$ cat src/rtl/fetch_ctrl_if.sv
// Fetch controller bundle: pipeline-side status in, PC / IF/ID / ID/EX controls out.
// master = pipeline datapath, slave = fetch_ctrl.
interface fetch_ctrl_if #(
  parameter int PC_W = 32
) ();
  logic [PC_W-1:0] pc_cur;
  logic            pcsrc;
  logic [PC_W-1:0] branch_add;
  logic            jump;
  logic [25:0]     jump_add;
  logic            imem_ready;
  logic            idex_memread;
  logic [4:0]      idex_rt;
  logic [4:0]      ifid_rs;
  logic [4:0]      ifid_rt;
  logic            pc_we;
  logic [PC_W-1:0] pc_next;
  logic            ifid_we;
  logic            ifid_flush;
  logic            idex_flush;
  logic            idex_bubble;
  logic            fetch_err;
  logic [1:0]      state;

  modport master (
    output pc_cur, pcsrc, branch_add, jump, jump_add,
    output imem_ready, idex_memread, idex_rt, ifid_rs, ifid_rt,
    input  pc_we, pc_next, ifid_we, ifid_flush,
    input  idex_flush, idex_bubble, fetch_err, state
  );

  modport slave (
    input  pc_cur, pcsrc, branch_add, jump, jump_add,
    input  imem_ready, idex_memread, idex_rt, ifid_rs, ifid_rt,
    output pc_we, pc_next, ifid_we, ifid_flush,
    output idex_flush, idex_bubble, fetch_err, state
  );
endinterface

$ cat src/rtl/fetch_ctrl.sv
// Fetch sequencing: PC update arbitration (branch > jump > pending > load-use > seq),
// slow-imem wait with held redirect, watchdog. Ports: clk, rst, bus (fetch_ctrl_if.slave);
// `FETCH_PERF_CNT_EN adds stall_cnt / flush_cnt outputs.
module fetch_ctrl #(
  parameter int PC_W    = 32,
  parameter int TIMEOUT = 15
`ifdef FETCH_PERF_CNT_EN
  ,
  parameter int CNT_W   = 16
`endif
) (
  input  logic clk,
  input  logic rst,
  fetch_ctrl_if.slave bus
`ifdef FETCH_PERF_CNT_EN
  ,
  output logic [CNT_W-1:0] stall_cnt,
  output logic [CNT_W-1:0] flush_cnt
`endif
);

  typedef enum logic [1:0] {
    RUN   = 2'd0,
    STALL = 2'd1,
    WAIT  = 2'd2
  } state_t;

  localparam int WC_W = $clog2(TIMEOUT + 1);
  localparam logic [WC_W-1:0] WC_TO = WC_W'(TIMEOUT);

  state_t          st, st_n;
  logic            pend_valid, pend_valid_n;
  logic            pend_br, pend_br_n;
  logic [PC_W-1:0] pend_tgt, pend_tgt_n;
  logic [WC_W-1:0] wait_cnt, wait_cnt_n;
  logic            err_q, err_n;

  logic [PC_W-1:0] jtgt, seq, tgt;
  logic            use_br, use_j, use_p, redir, hazard;
  logic            pc_we, ifid_we, ifid_flush, idex_flush, idex_bubble;
  logic [PC_W-1:0] pc_next;

  always_comb begin
    jtgt   = {bus.pc_cur[PC_W-1:28], bus.jump_add, 2'b00};
    seq    = bus.pc_cur + PC_W'(1);
    use_br = bus.pcsrc;
    // a held branch target outranks a later jump
    use_j  = bus.jump & ~bus.pcsrc & ~(pend_valid & pend_br);
    use_p  = pend_valid & ~use_br & ~use_j;
    redir  = use_br | use_j | use_p;
    if (use_br)     tgt = bus.branch_add;
    else if (use_j) tgt = jtgt;
    else if (use_p) tgt = pend_tgt;
    else            tgt = seq;
    hazard = (st == RUN) & ~redir & bus.idex_memread
           & (bus.idex_rt != 5'd0)
           & ((bus.idex_rt == bus.ifid_rs) | (bus.idex_rt == bus.ifid_rt));
  end

  always_comb begin
    pc_we        = 1'b0;
    pc_next      = '0;
    ifid_we      = 1'b1;
    ifid_flush   = 1'b0;
    idex_flush   = 1'b0;
    idex_bubble  = 1'b0;
    st_n         = st;
    pend_valid_n = pend_valid;
    pend_br_n    = pend_br;
    pend_tgt_n   = pend_tgt;
    wait_cnt_n   = '0;
    err_n        = err_q;
    if (hazard) begin
      ifid_we     = 1'b0;
      idex_bubble = 1'b1;
      st_n        = STALL;
    end else begin
      // no valid instruction is available without imem_ready
      ifid_flush = redir | ~bus.imem_ready;
      idex_flush = use_br;
      if (bus.imem_ready) begin
        pc_we        = 1'b1;
        pc_next      = tgt;
        pend_valid_n = 1'b0;
        pend_br_n    = 1'b0;
        st_n         = RUN;
      end else begin
        st_n = WAIT;
        if (redir) begin
          pend_valid_n = 1'b1;
          pend_tgt_n   = tgt;
          pend_br_n    = use_br | (use_p & pend_br);
        end
        if (st == WAIT) begin
          wait_cnt_n = (wait_cnt == '1) ? wait_cnt : wait_cnt + WC_W'(1);
          if (wait_cnt_n >= WC_TO) err_n = 1'b1;
        end
      end
    end
    if (rst) begin
      pc_we       = 1'b0;
      pc_next     = '0;
      ifid_we     = 1'b0;
      ifid_flush  = 1'b1;
      idex_flush  = 1'b0;
      idex_bubble = 1'b1;
    end
  end

  always_ff @(posedge clk or posedge rst) begin
    if (rst) begin
      st         <= RUN;
      pend_valid <= 1'b0;
      pend_br    <= 1'b0;
      pend_tgt   <= '0;
      wait_cnt   <= '0;
      err_q      <= 1'b0;
    end else begin
      st         <= st_n;
      pend_valid <= pend_valid_n;
      pend_br    <= pend_br_n;
      pend_tgt   <= pend_tgt_n;
      wait_cnt   <= wait_cnt_n;
      err_q      <= err_n;
    end
  end

  assign bus.pc_we       = pc_we;
  assign bus.pc_next     = pc_next;
  assign bus.ifid_we     = ifid_we;
  assign bus.ifid_flush  = ifid_flush;
  assign bus.idex_flush  = idex_flush;
  assign bus.idex_bubble = idex_bubble;
  assign bus.fetch_err   = err_q;
  assign bus.state       = st;

`ifdef FETCH_PERF_CNT_EN
  always_ff @(posedge clk or posedge rst) begin
    if (rst) begin
      stall_cnt <= '0;
      flush_cnt <= '0;
    end else begin
      if ((idex_bubble | (st == WAIT)) && stall_cnt != '1)
        stall_cnt <= stall_cnt + CNT_W'(1);
      if ((use_br | use_j) && flush_cnt != '1)
        flush_cnt <= flush_cnt + CNT_W'(1);
    end
  end
`endif

endmodule

$ cat src/flat_wrapper.sv
// flat-port wrapper written by rule: the top's interface ports become plain ports
module fetch_ctrl_flat 
#(
  parameter int PC_W    = 32,
  parameter int TIMEOUT = 15

)
  (clk, rst, bus_pc_cur, bus_pcsrc, bus_branch_add, bus_jump, bus_jump_add, bus_imem_ready, bus_idex_memread, bus_idex_rt, bus_ifid_rs, bus_ifid_rt, bus_pc_we, bus_pc_next, bus_ifid_we, bus_ifid_flush, bus_idex_flush, bus_idex_bubble, bus_fetch_err, bus_state);
  fetch_ctrl_if #(.PC_W(PC_W)) bus_i ();
  input  logic clk;
  input  logic rst;
  input wire logic [$bits(bus_i.pc_cur)-1:0] bus_pc_cur;
  input wire logic [$bits(bus_i.pcsrc)-1:0] bus_pcsrc;
  input wire logic [$bits(bus_i.branch_add)-1:0] bus_branch_add;
  input wire logic [$bits(bus_i.jump)-1:0] bus_jump;
  input wire logic [$bits(bus_i.jump_add)-1:0] bus_jump_add;
  input wire logic [$bits(bus_i.imem_ready)-1:0] bus_imem_ready;
  input wire logic [$bits(bus_i.idex_memread)-1:0] bus_idex_memread;
  input wire logic [$bits(bus_i.idex_rt)-1:0] bus_idex_rt;
  input wire logic [$bits(bus_i.ifid_rs)-1:0] bus_ifid_rs;
  input wire logic [$bits(bus_i.ifid_rt)-1:0] bus_ifid_rt;
  output wire logic [$bits(bus_i.pc_we)-1:0] bus_pc_we;
  output wire logic [$bits(bus_i.pc_next)-1:0] bus_pc_next;
  output wire logic [$bits(bus_i.ifid_we)-1:0] bus_ifid_we;
  output wire logic [$bits(bus_i.ifid_flush)-1:0] bus_ifid_flush;
  output wire logic [$bits(bus_i.idex_flush)-1:0] bus_idex_flush;
  output wire logic [$bits(bus_i.idex_bubble)-1:0] bus_idex_bubble;
  output wire logic [$bits(bus_i.fetch_err)-1:0] bus_fetch_err;
  output wire logic [$bits(bus_i.state)-1:0] bus_state;
  assign bus_i.pc_cur = bus_pc_cur;
  assign bus_i.pcsrc = bus_pcsrc;
  assign bus_i.branch_add = bus_branch_add;
  assign bus_i.jump = bus_jump;
  assign bus_i.jump_add = bus_jump_add;
  assign bus_i.imem_ready = bus_imem_ready;
  assign bus_i.idex_memread = bus_idex_memread;
  assign bus_i.idex_rt = bus_idex_rt;
  assign bus_i.ifid_rs = bus_ifid_rs;
  assign bus_i.ifid_rt = bus_ifid_rt;
  assign bus_pc_we = bus_i.pc_we;
  assign bus_pc_next = bus_i.pc_next;
  assign bus_ifid_we = bus_i.ifid_we;
  assign bus_ifid_flush = bus_i.ifid_flush;
  assign bus_idex_flush = bus_i.idex_flush;
  assign bus_idex_bubble = bus_i.idex_bubble;
  assign bus_fetch_err = bus_i.fetch_err;
  assign bus_state = bus_i.state;
  fetch_ctrl #(.PC_W(PC_W), .TIMEOUT(TIMEOUT)) u_core (.clk(clk), .rst(rst), .bus(bus_i));
endmodule
$ cat config.mk
export PLATFORM = ihp-sg13g2
export DESIGN_NAME = fetch_ctrl_flat
export DESIGN_NICKNAME = d
export VERILOG_FILES = /design/src/rtl/fetch_ctrl_if.sv /design/src/rtl/fetch_ctrl.sv /design/src/flat_wrapper.sv
export SDC_FILE = /design/constraint.sdc
export NUM_CORES = 1
export LEC_CHECK = 0
export ABC_CLOCK_PERIOD_IN_PS = 1300
export BUFFER_PORTS_ARGS = -buffer_cell sg13g2_buf_2
export CORE_MARGIN = 30
export CORE_UTILIZATION = 47
export DETAILED_ROUTE_END_ITERATION = 8
export GPL_TIMING_DRIVEN = 0
export PLACE_DENSITY = 0.79
export SLEW_MARGIN = 20
export SYNTH_ARGS = -nofsm -noshare
export SYNTH_HDL_FRONTEND = slang
export SYNTH_SLANG_ARGS = --single-unit
$ cat constraint.sdc
create_clock -name clk -period 1.3 [get_ports clk]
set_input_delay 0.065 -clock clk [delete_from_list [all_inputs] [get_ports clk]]
set_output_delay 0.065 -clock clk [all_outputs]
set_load 0.005 [all_outputs]
Word level (Yosys, flattened, before mapping)
Cells that the tools add are included.

operators by class
  add/sub/neg operators = 2
  magnitude comparators = 1
  equality and inequality tests = 4
  muxes and demuxes = 27
  bitwise operators = 21
  reductions and logical operators = 6

operators with widths
  kind                                                             count
  32-bit 2-to-1 mux                                                6
  32-bit by 1-bit adder with 32-bit output, second input constant  1
  4-bit 2-to-1 mux                                                 4
  1-bit 2-to-1 mux                                                 15
  1-bit bitwise AND                                                10
  5-bit == test                                                    2
  1-bit inverter                                                   6
  1-bit OR                                                         5
  5-bit nonzero test                                               1
  4-bit by 1-bit adder with 4-bit output, second input constant    1
  4-bit == test, second input constant                             1
  4-bit greater-or-equal comparator, second input constant         1
  2-bit 2-to-1 mux                                                 2
  4-bit AND reduction                                              1
  3-bit AND reduction                                              1
  2-bit == test, second input constant                             1
  2-bit zero test                                                  1
  2-bit AND reduction                                              1
  2-bit nonzero test                                               1

word-level totals
  register bits after elaboration = 41
  bits of input ports = 111
  output and inout bits = 40

Longest topological paths before layout
Gate-level depths: netlist (run 1).

  word-level depth = 13
  mapped depth = 9
  gate-level depth less buffers = 7

Least setup slack after synthesis (run 1)
OpenSTA, ideal clock, no wires.

  path type = input port to output port
  start point = input rst
  end point = output bus_pc_next[10]
  arrival = 1.365 ns
  data required time = 1.235 ns
  slack = -0.130 ns
  cell stages on the path = 6
  cell sequence = inv_1 > o21ai_1 > or2_1 > buf_2 > buf_2 > a21oi_1

on the way
  cells in the longest elaborated chain, start to end = 1

RTL lines
  element            line                text
  from (decl)        flat_wrapper.sv:11  input logic rst;
  32-bit 2-to-1 mux  fetch_ctrl.sv:100   if (rst) begin
  to (decl)          flat_wrapper.sv:23  output wire logic [$bits(bus_i.pc_next)-1:0] bus_pc_next;

Every way passes these cells.

Worst setup path after layout (run 1)
  start point = register u_core.pend_valid
  end point = output bus_pc_next[28]

on the way
  cells in the longest elaborated chain, start to end = 13

RTL lines
  element                         line               text
  from (decl)                     fetch_ctrl.sv:32   logic pend_valid, pend_valid_n;
  from (signal assigned)          fetch_ctrl.sv:120  pend_valid <= pend_valid_n;
  1-bit bitwise AND               fetch_ctrl.sv:48   use_j = bus.jump & ~bus.pcsrc & ~(pend_valid & pend_br);
  1-bit inverter                  fetch_ctrl.sv:48
  1-bit bitwise AND               fetch_ctrl.sv:48
  1-bit inverter                  fetch_ctrl.sv:49   use_p = pend_valid & ~use_br & ~use_j;
  1-bit bitwise AND               fetch_ctrl.sv:49
  1-bit OR                        fetch_ctrl.sv:50   redir = use_br | use_j | use_p;
  1-bit inverter                  fetch_ctrl.sv:55   hazard = (st == RUN) & ~redir & bus.idex_memread
  1-bit bitwise AND (2 in a row)  fetch_ctrl.sv:55
  1-bit bitwise AND               fetch_ctrl.sv:56   & (bus.idex_rt != 5'd0)
  1-bit bitwise AND               fetch_ctrl.sv:57   & ((bus.idex_rt == bus.ifid_rs) | (bus.idex_rt == bus.ifid_rt));
  32-bit 2-to-1 mux *             fetch_ctrl.sv:73   if (hazard) begin
  32-bit 2-to-1 mux *             fetch_ctrl.sv:100

Mark *: on every way between the ends. The rest lies on a longest branch, timed or not.

==> impl_metrics.ini, run 1 <==
[logic_synthesis]
synth.avg_cell_area_um2 = 12.6
syn_inst = 502
syn_area_um2 = 6330
yosys_most_used_dff = dfrbpq_1
yosys.area.top_type = dfrbpq_1
yosys_warnings = 1
synth_area_leaders = dfrbpq_1, o21ai_1, nand2_1
synth-seq-area-share_pct = 31.8
ys_seq_elements = 41
syn-num-nets = 613
synth_cell_type_count = 29
synthDominantCellAreaShare_pct = 31.8

[critical_path]
critPathCaptureType = output pin
cp_data_arrival_time_ns = 1.60
path_class = reg -> out
cp-start-kind = flop
path_max_fanout = 5
worst_ep_required_time_ns = 1.24

[floorplan]
core_um2 = 13100
die_w_um = 176
die_h_um = 176
n_tap_cell = 0
die_area_um2 = 31000
pin_count = 151
initial_core_util_pct = 48.2
rows = 30

[power]
p_clk_share_pct = 18.0
p_sw_mw = 0.871
vdd_drop_max_mv = 9.08
p_leak_nw = 320
power_mw = 3.42
seqPwrFrac_pct = 55.8
power_frac_comb_pct = 26.2
switching_share_pct = 25.5
intPower_mw = 2.55
power_density_nw_per_um2 = 376

[sta]
clock_skew_ns = 0.0107
rsz0062_at_grt = true
worst_pin_slew_ns = 0.279
timing.hold.ws_ns = 0.0662
setup_ws_ns = -0.369
hold_viol_final = 0
drv_fanout = 0
setup_violations = 47
slew_viol_final = 0
period_needed_ns = 1.67
tns_ns = -6.74
max_freq_ghz = 0.599
fin_crit_sh_pct = 128
maxSlewHeadroom_pct = 88.9

[place]
hpwl_um = 19700
dpl_cell_area_um2 = 7870
routabilityCongestion = 0.612
io_buffers = 143
placed_cells = 678
dp_slack_ns = -0.702

[cells_and_area]
syn_to_final_growth_pct = 44.0
fin_cells = 751
utilization_pct = 69.4
final_common_cell = buf_2
fillers = 643
antenna-diode-count = 0
final_layout_size_suffix_gt1_share_pct = 31.0
fin_area_um2 = 9110
final_cell_mix = buf_2, buf_1, nand2_1
finish.net_count = 857

[hold_path]
hold_path.class = in -> reg

[cts]
clk_latency_ns = 0.24
clockBufferDepth = 2
clk_pin_slew_ns = 0.05
hold_buffers = 0
cts_buffers = 9
cts_max_level = 3
cts_tree = built
cts_sinks = 41
clock-root-buffer = buf_4

[global_routing]
antenna_found_initial = 0
overflow = 0
grt_max_degree = 9
grt_pass1_wl_um = 34800
grt_pass1_vias = 4572
grtUsageTotal_pct = 10.3

[status]
failed_checks = negative setup slack
status = complete, but fails checks

[detailed_routing]
via_per_inst = 6.43
ant_nets = 0
drtPass1Iterations = 5
drtIter0Drc = 406
wire_per_inst_um = 33.6
drc = 0
via_count = 4827
wl_um = 25200

[job]
maxCapViolCount = 0
[repair_timing]
item | in CTS | in global routing
gates cloned | 0 | 0
setup endpoints to repair | 68 | 59
pin swaps | 21 | 20
setup buffers | 43 | 32
gates resized for setup | 81 | 31
[synth_stat cells (7+ instances only)]
cell      count
buf_2        13
xor2_1       22
a21oi_1      39
buf_1        22
a221oi_1     16
nor2_1       45
inv_1        38
nand2b_1      9
o21ai_1      57
nor3_1       14
and4_1        9
mux2_1        7
and2_1       18
nand3_1      23
nand4_1      11
a22oi_1      21
nand2_1      66
xnor2_1      13
dfrbpq_1     41
[area by class of cell]
class | count | area (µm²) | area share, %
buffer | 33 | 450 | 4.94
clock buffer | 9 | 131 | 1.43
clock inverter | 7 | 38.1 | 0.418
inverter | 38 | 210 | 2.31
multi-input combinational | 387 | 3920 | 43.0
sequential | 41 | 2010 | 22.1
timing repair buffer | 236 | 2350 | 25.8
[critical path, cell delays in order (launching register included)]
cell and delay, ns:
dfrbpq_2 0.22, buf_1 0.12, buf_1 0.11, buf_2 0.11, buf_1 0.12, nor2_1 0.09
a221oi_1 0.16, nor3_1 0.11, nor3_1 0.17, nor2_1 0.07, buf_2 0.09
[registers in the layout, indices dropped and copies added, names as in the netlist]
name	cells
u_core.pend_valid	1
u_core.pend_br	1
u_core.pend_tgt	32
u_core.wait_cnt	4
u_core.bus.state	2
u_core.bus.fetch_err	1
[per-layer routing]
metal   global-route usage [%]  wire (µm)
Metal5                       0         92
Metal4                   0.676       2760
Metal3                    16.6      11200
Metal2                    24.7      11100
[power groups by stage]
stage | combinational, mW | sequential (mW) | clock, mW
after floorplan | 0.378 | 1.91 | 0
after global placement | 0.656 | 1.92 | 0
after detailed placement | 0.712 | 1.92 | 0
after CTS | 0.817 | 1.91 | 0.613
after global routing | 0.962 | 1.92 | 0.677
final | 0.894 | 1.91 | 0.617
[final timing paths]
path	slack (ns)	end	cells after the start	startpoint
hold reg to reg	0.28	u_core.bus.fetch_err$_DFFE_PP0P_	2	u_core.bus.fetch_err$_DFFE_PP0P_
setup reg to reg	-0.12	u_core.pend_tgt[28]$_DFFE_PP0P_	9	u_core.pend_valid$_DFFE_PP0P_
hold / removal	0.07	u_core.pend_tgt[5]$_DFFE_PP0P_	3	bus_jump_add[3]
min in group asynchronous	0.16	u_core.pend_valid$_DFFE_PP0P_	3	rst
setup / recovery	-0.37	bus_pc_next[28]	10	u_core.pend_valid$_DFFE_PP0P_
max in group asynchronous	0.70	u_core.pend_tgt[31]$_DFFE_PP0P_	4	rst
[cell families after synthesis]
logic type	count (synthesis)	share of synthesized area [%]
AND/OR/NAND/NOR	211	28.9
AO/OA/AOI/OAI	134	21.2
buffers and inverters	74	8.03
flip-flops	41	31.8
XOR/XNOR	35	8.03
multiplexers	7	2.01
No activity file was read; power rests on OpenSTA's default activity.
==> run 2, diff against run 1 <==
--- a/config.mk
+++ b/config.mk
@@ -12,6 +12,7 @@
 export DETAILED_ROUTE_END_ITERATION = 8
 export GPL_TIMING_DRIVEN = 0
 export PLACE_DENSITY = 0.79
+export RECOVER_POWER = 50
 export SLEW_MARGIN = 20
 export SYNTH_ARGS = -nofsm -noshare
 export SYNTH_HDL_FRONTEND = slang
==> run 2 against run 1 <==
  * The run still ends with negative setup slack unresolved
  * Sequential cell count stayed put
  * First-iteration DRC count fell by 1.5%
  * Clock skew about the same
  * Register-to-register slack better by 0.02 ns
  * Core utilization about the same
  * Clock power up 0.8%
  * Via count fell by 0.10%
  * Global-route usage unchanged
  * Routed wire length about the same
  * Worst hold slack worse by 0.00081 ns
  * Sequential share of layout area barely moved
==> impl_metrics.ini, run 2 (synthesized netlist as in run 1, its figures left out) <==
[status]
status = complete, but fails checks
failed_checks = negative setup slack

[floorplan]
die_h_um = 176
n_tap_cell = 0
initial_core_util_pct = 48.2
rows = 30
die_w_um = 176
core_um2 = 13100
die_area_um2 = 31000
pin_count = 151

[power]
p_sw_mw = 0.876
power_density_nw_per_um2 = 376
p_clk_share_pct = 18.2
intPower_mw = 2.55
power_frac_comb_pct = 26.1
seqPwrFrac_pct = 55.7
p_leak_nw = 320
switching_share_pct = 25.6
vdd_drop_max_mv = 9.17

[critical_path]
path_class = reg -> out
regToRegEndpoint = u_core.pend_tgt[19]$_DFFE_PP0P_
critPathCaptureType = output pin
r2r_slack_ns = -0.10
worst_ep_required_time_ns = 1.24
cp_data_arrival_time_ns = 1.56
path_max_fanout = 5
cp-start-kind = flop
r2r_start = u_core.pend_valid$_DFFE_PP0P_
ff2ff_path_depth = 10

[global_routing]
antenna_found_initial = 0
grt_max_degree = 9
grtUsageTotal_pct = 10.3
grt_pass1_wl_um = 34800
grt_pass1_vias = 4572
overflow = 0

[sta]
slew_viol_final = 0
tns_ns = -6.63
fin_crit_sh_pct = 125
drv_fanout = 0
worst_pin_slew_ns = 0.281
setup_violations = 44
maxSlewHeadroom_pct = 88.8
setup_ws_ns = -0.322
max_freq_ghz = 0.617
rsz0062_at_grt = true
hold_viol_final = 0
period_needed_ns = 1.62
clock_skew_ns = 0.0103

[place]
placed_cells = 678
hpwl_um = 19700
dpl_cell_area_um2 = 7870
routabilityCongestion = 0.612
io_buffers = 143

[detailed_routing]
drtPass1Iterations = 5
drc = 0
dr_wl_metal3_um = 11300
wl_um = 25200
wl_metal2_um = 11200
wire_per_inst_um = 33.5
via_count = 4822
ant_nets = 0
metal4WireLength_um = 2690
drtIter0Drc = 400
via_per_inst = 6.42

[cts]
clk_latency_ns = 0.24
cts_sinks = 41
clock-root-buffer = buf_4
cts_tree = built
cts_max_level = 3
clockBufferDepth = 2
cts_buffers = 9
clk_pin_slew_ns = 0.05

[cells_and_area]
syn_to_final_growth_pct = 43.9
largest_register = u_core.pend_tgt
final_common_cell = buf_2
final_cell_mix = buf_2, buf_1, nand2_1
fin_area_um2 = 9100
largest_reg_flops = 32
antenna-diode-count = 0
final_layout_size_suffix_gt1_share_pct = 30.6
utilization_pct = 69.4
fin_cells = 751
finish.net_count = 857

[job]
maxCapViolCount = 0

[hold_path]
hold_path.class = in -> reg
whs_path_depth = 3
hp-start = bus_jump_add[3]
holdPathEnd = u_core.pend_tgt[5]$_DFFE_PP0P_
run 2: changes by cell type in the layout (fill, tap and decap cells not counted):
cell | previous run | this run
buf_1 | 76 | 78
buf_2 | 166 | 164
inv_1 | 43 | 44
inv_2 | 2 | 1
run 2: area by class of cell:
cell class	instances	area [µm²]
clock buffers	9	131
flip-flops and latches	41	2010
fillers	646	4020
repair buffers	236	2350
plain buffers	33	450
clock inverters	7	38.1
inverters	38	209
multi-input cells	387	3920
run 2: per-stage QoR:
stage               hold WS (ns)  total power, mW  worst slack [ns]
global route              0.0513             3.55            -0.434
finish                    0.0654             3.43            -0.322
detailed placement         0.271             2.64            -0.702
CTS                       0.0462             3.34            -0.180
floorplan                  0.155             2.29            0.0711
global placement           0.264             2.58            -0.365
run 2: metal layers:
metal / vias to the layer above / share of wire [%] / GRT usage [%]
Metal5: - / 0.18 / 0
Metal2: 2186 / 44 / 24.7
Metal3: 359 / 45 / 16.6
Metal1: 2267 / - / -
Metal4: 10 / 11 / 0.676
run 2: how the worst max path moves through the flow:
stage	end	start
after floorplan	u_core.pend_tgt[19]$_DFFE_PP0P_	bus_pc_cur[0]
after global placement	bus_pc_next[30]	rst
after detailed placement	bus_pc_next[30]	u_core.pend_valid$_DFFE_PP0P_
after CTS	bus_pc_next[14]	u_core.pend_valid$_DFFE_PP0P_
after global routing	bus_pc_next[28]	u_core.pend_valid$_DFFE_PP0P_
final	bus_pc_next[28]	u_core.pend_valid$_DFFE_PP0P_
run 2: power by group through the flow:
stage	Sequential (mW)	Clock, mW	Combinational, mW
after floorplan	1.91	0	0.378
after global placement	1.92	0	0.656
after detailed placement	1.92	0	0.712
after CTS	1.91	0.613	0.817
after global routing	1.92	0.677	0.961
final	1.91	0.622	0.894
run 2: worst max-delay path, cell delays in order, from the launching register on:
cell	delay, ns
dfrbpq_2	0.22
buf_1	0.12
buf_1	0.11
buf_2	0.11
buf_1	0.12
nor2_1	0.09
a221oi_1	0.14
nor3_1	0.09
nor3_1	0.16
nor2_1	0.07
buf_2	0.09
run 2: timing repair:
item,in CTS,in global routing
endpoints found under the setup margin,68,59
resized for setup,81,31
hold buffers,0,0
cloned,0,0
setup buffers,43,32
pin swaps,21,20
==> run 3, diff against run 2 <==
--- a/config.mk
+++ b/config.mk
@@ -5,13 +5,14 @@
 export SDC_FILE = /design/constraint.sdc
 export NUM_CORES = 1
 export LEC_CHECK = 0
-export ABC_CLOCK_PERIOD_IN_PS = 1300
+export ABC_CLOCK_PERIOD_IN_PS = 1450
 export BUFFER_PORTS_ARGS = -buffer_cell sg13g2_buf_2
 export CORE_MARGIN = 30
-export CORE_UTILIZATION = 47
+export CORE_UTILIZATION = 48
+export CTS_BUF_LIST = sg13g2_buf_4 sg13g2_buf_8
 export DETAILED_ROUTE_END_ITERATION = 8
 export GPL_TIMING_DRIVEN = 0
-export PLACE_DENSITY = 0.79
+export PLACE_DENSITY = 0.8
 export RECOVER_POWER = 50
 export SLEW_MARGIN = 20
 export SYNTH_ARGS = -nofsm -noshare
==> constraint.sdc (replaced) <==
create_clock -name clk -period 1.45 [get_ports clk]
set_input_delay 0.0725 -clock clk [delete_from_list [all_inputs] [get_ports clk]]
set_output_delay 0.0725 -clock clk [all_outputs]
set_load 0.005 [all_outputs]
==> run 3 against run 2 <==
  * The flow still finishes with violations (negative setup slack)
  * Sequential share of layout area up 0.42 points
  * Register-to-register slack better by 0.08 ns
  * Cell count fell by 1.5%
  * Sequential cell count did not move
  * Clock power down 14%
  * Design area decreased by 1.9%
  * Critical endpoint is now bus_pc_next[29]
==> impl_metrics.ini, run 3 (synthesized netlist as in run 1, its figures left out) <==
[global_routing]
overflow = 0
grtUsageTotal_pct = 9.97
grt_pass1_wl_um = 33500
antenna_found_initial = 0
grt_max_degree = 9
grt_pass1_vias = 4403

[critical_path]
cp_data_arrival_time_ns = 1.50
path_class = reg -> out
worst_ep_required_time_ns = 1.38
cp-start-kind = flop
path_max_fanout = 6
critPathCaptureType = output pin

[status]
status = complete, but fails checks
failed_checks = negative setup slack

[sta]
drv_fanout = 0
setup_ws_ns = -0.126
max_freq_ghz = 0.635
worst_pin_slew_ns = 0.269
timing.hold.ws_ns = 0.0513
clock_skew_ns = 0.00718
tns_ns = -2.84
period_needed_ns = 1.58
setup_violations = 37
hold_viol_final = 0
slew_viol_final = 0
rsz0062_at_grt = true
fin_crit_sh_pct = 109
maxSlewHeadroom_pct = 89.3

[detailed_routing]
drtIter0Drc = 349
drc = 0
wire_per_inst_um = 32.8
highest_layer = Metal5
metal4WireLength_um = 2500
wl_metal2_um = 10600
via_count = 4810
ant_nets = 0
wl_um = 24300
via_per_inst = 6.50
drtPass1Iterations = 4
dr_wl_metal3_um = 11100

[cts]
cts_tree = built
hold_buffers = 0
cts_max_level = 3
clk_pin_slew_ns = 0.05
clock-root-buffer = buf_4
clockBufferDepth = 2
cts_buffers = 9
clk_latency_ns = 0.24
cts_sinks = 41

[cells_and_area]
finish.net_count = 846
antenna-diode-count = 0
syn_to_final_growth_pct = 41.2
final_common_cell = buf_2
fin_area_um2 = 8930
utilization_pct = 69.0
seqCellArea_um2 = 2010
multi_input_area_um2 = 3950
final_layout_size_suffix_gt1_share_pct = 30.3
largest_reg_flops = 32
fillers = 641
fin_cells = 740
largest_register = u_core.pend_tgt
final_cell_mix = buf_2, buf_1, nand2_1

[floorplan]
core_um2 = 13000
die_area_um2 = 30600
n_tap_cell = 0
die_w_um = 175
initial_core_util_pct = 48.8
pin_count = 151
die_h_um = 175
rows = 30

[place]
routabilityCongestion = 0.631
io_buffers = 143
dp_slack_ns = -0.541
placed_cells = 678
hpwl_um = 19300
dpl_cell_area_um2 = 7860

[power]
switching_share_pct = 25.0
p_clk_share_pct = 17.7
vdd_drop_max_mv = 10.2
seqPwrFrac_pct = 56.6
p_leak_nw = 315
power_density_nw_per_um2 = 339
intPower_mw = 2.27
power_mw = 3.03
power_frac_comb_pct = 25.7
p_sw_mw = 0.757

[job]
maxCapViolCount = 0

[hold_path]
hold_path.class = in -> reg
## run 3: changes by cell type in the layout (fill, tap and decap cells not counted), sizes merged
| cell | delta |
|---|---|
| buf | -11 |
## run 3: metal layers
metal   track usage [%]  up-vias
Metal4            0.825        5
Metal1                -     2244
Metal2             23.2     2203
Metal3             16.7      358
Metal5                0        -
## run 3: what timing repair did
| action | in CTS | in global routing |
|---|---|---|
| setup buffers | 27 | 30 |
| pin swaps | 11 | 13 |
| endpoints found under the setup margin | 55 | 49 |
| cloned | 0 | 0 |
| resized for setup | 53 | 45 |
## run 3: cell type report
type | count | area share (%)
Clock inverter | 7 | 0.426
Sequential cell | 41 | 22.5
Buffer | 34 | 4.43
Multi-Input combinational cell | 387 | 44.3
Inverter | 38 | 2.34
Timing Repair Buffer | 224 | 24.6
Clock buffer | 9 | 1.46
## run 3: path summary, 6_finish.rpt
check	start	endpoint	slack (ns)	cells past startpoint
min	bus_idex_memread	u_core.bus.state[0]$_DFF_PP0_	0.05	3
min reg2reg	u_core.bus.fetch_err$_DFFE_PP0P_	u_core.bus.fetch_err$_DFFE_PP0P_	0.28	2
max reg2reg	u_core.pend_valid$_DFFE_PP0P_	u_core.pend_tgt[16]$_DFFE_PP0P_	-0.02	10
min in group asynchronous	rst	u_core.pend_valid$_DFFE_PP0P_	0.20	3
max in group asynchronous	rst	u_core.pend_tgt[8]$_DFFE_PP0P_	0.85	4
max	u_core.pend_valid$_DFFE_PP0P_	bus_pc_next[29]	-0.13	9
## run 3: power by group through the flow
stage | registers [mW] | logic [mW] | clock network (mW)
2_1_floorplan | 1.71 | 0.339 | 0
4_1_cts | 1.71 | 0.699 | 0.536
3_5_place_dp | 1.73 | 0.632 | 0
3_3_place_gp | 1.72 | 0.586 | 0
6_report | 1.71 | 0.778 | 0.534
5_1_grt | 1.72 | 0.834 | 0.590
## run 3: worst max-delay path, cell delays in order (launching register included)
cell,delay (ns)
dfrbpq_2,0.22
buf_2,0.10
and2_2,0.11
nor3_2,0.17
buf_2,0.16
buf_8,0.08
nand2_2,0.05
and3_1,0.09
a221oi_1,0.16
buf_2,0.13
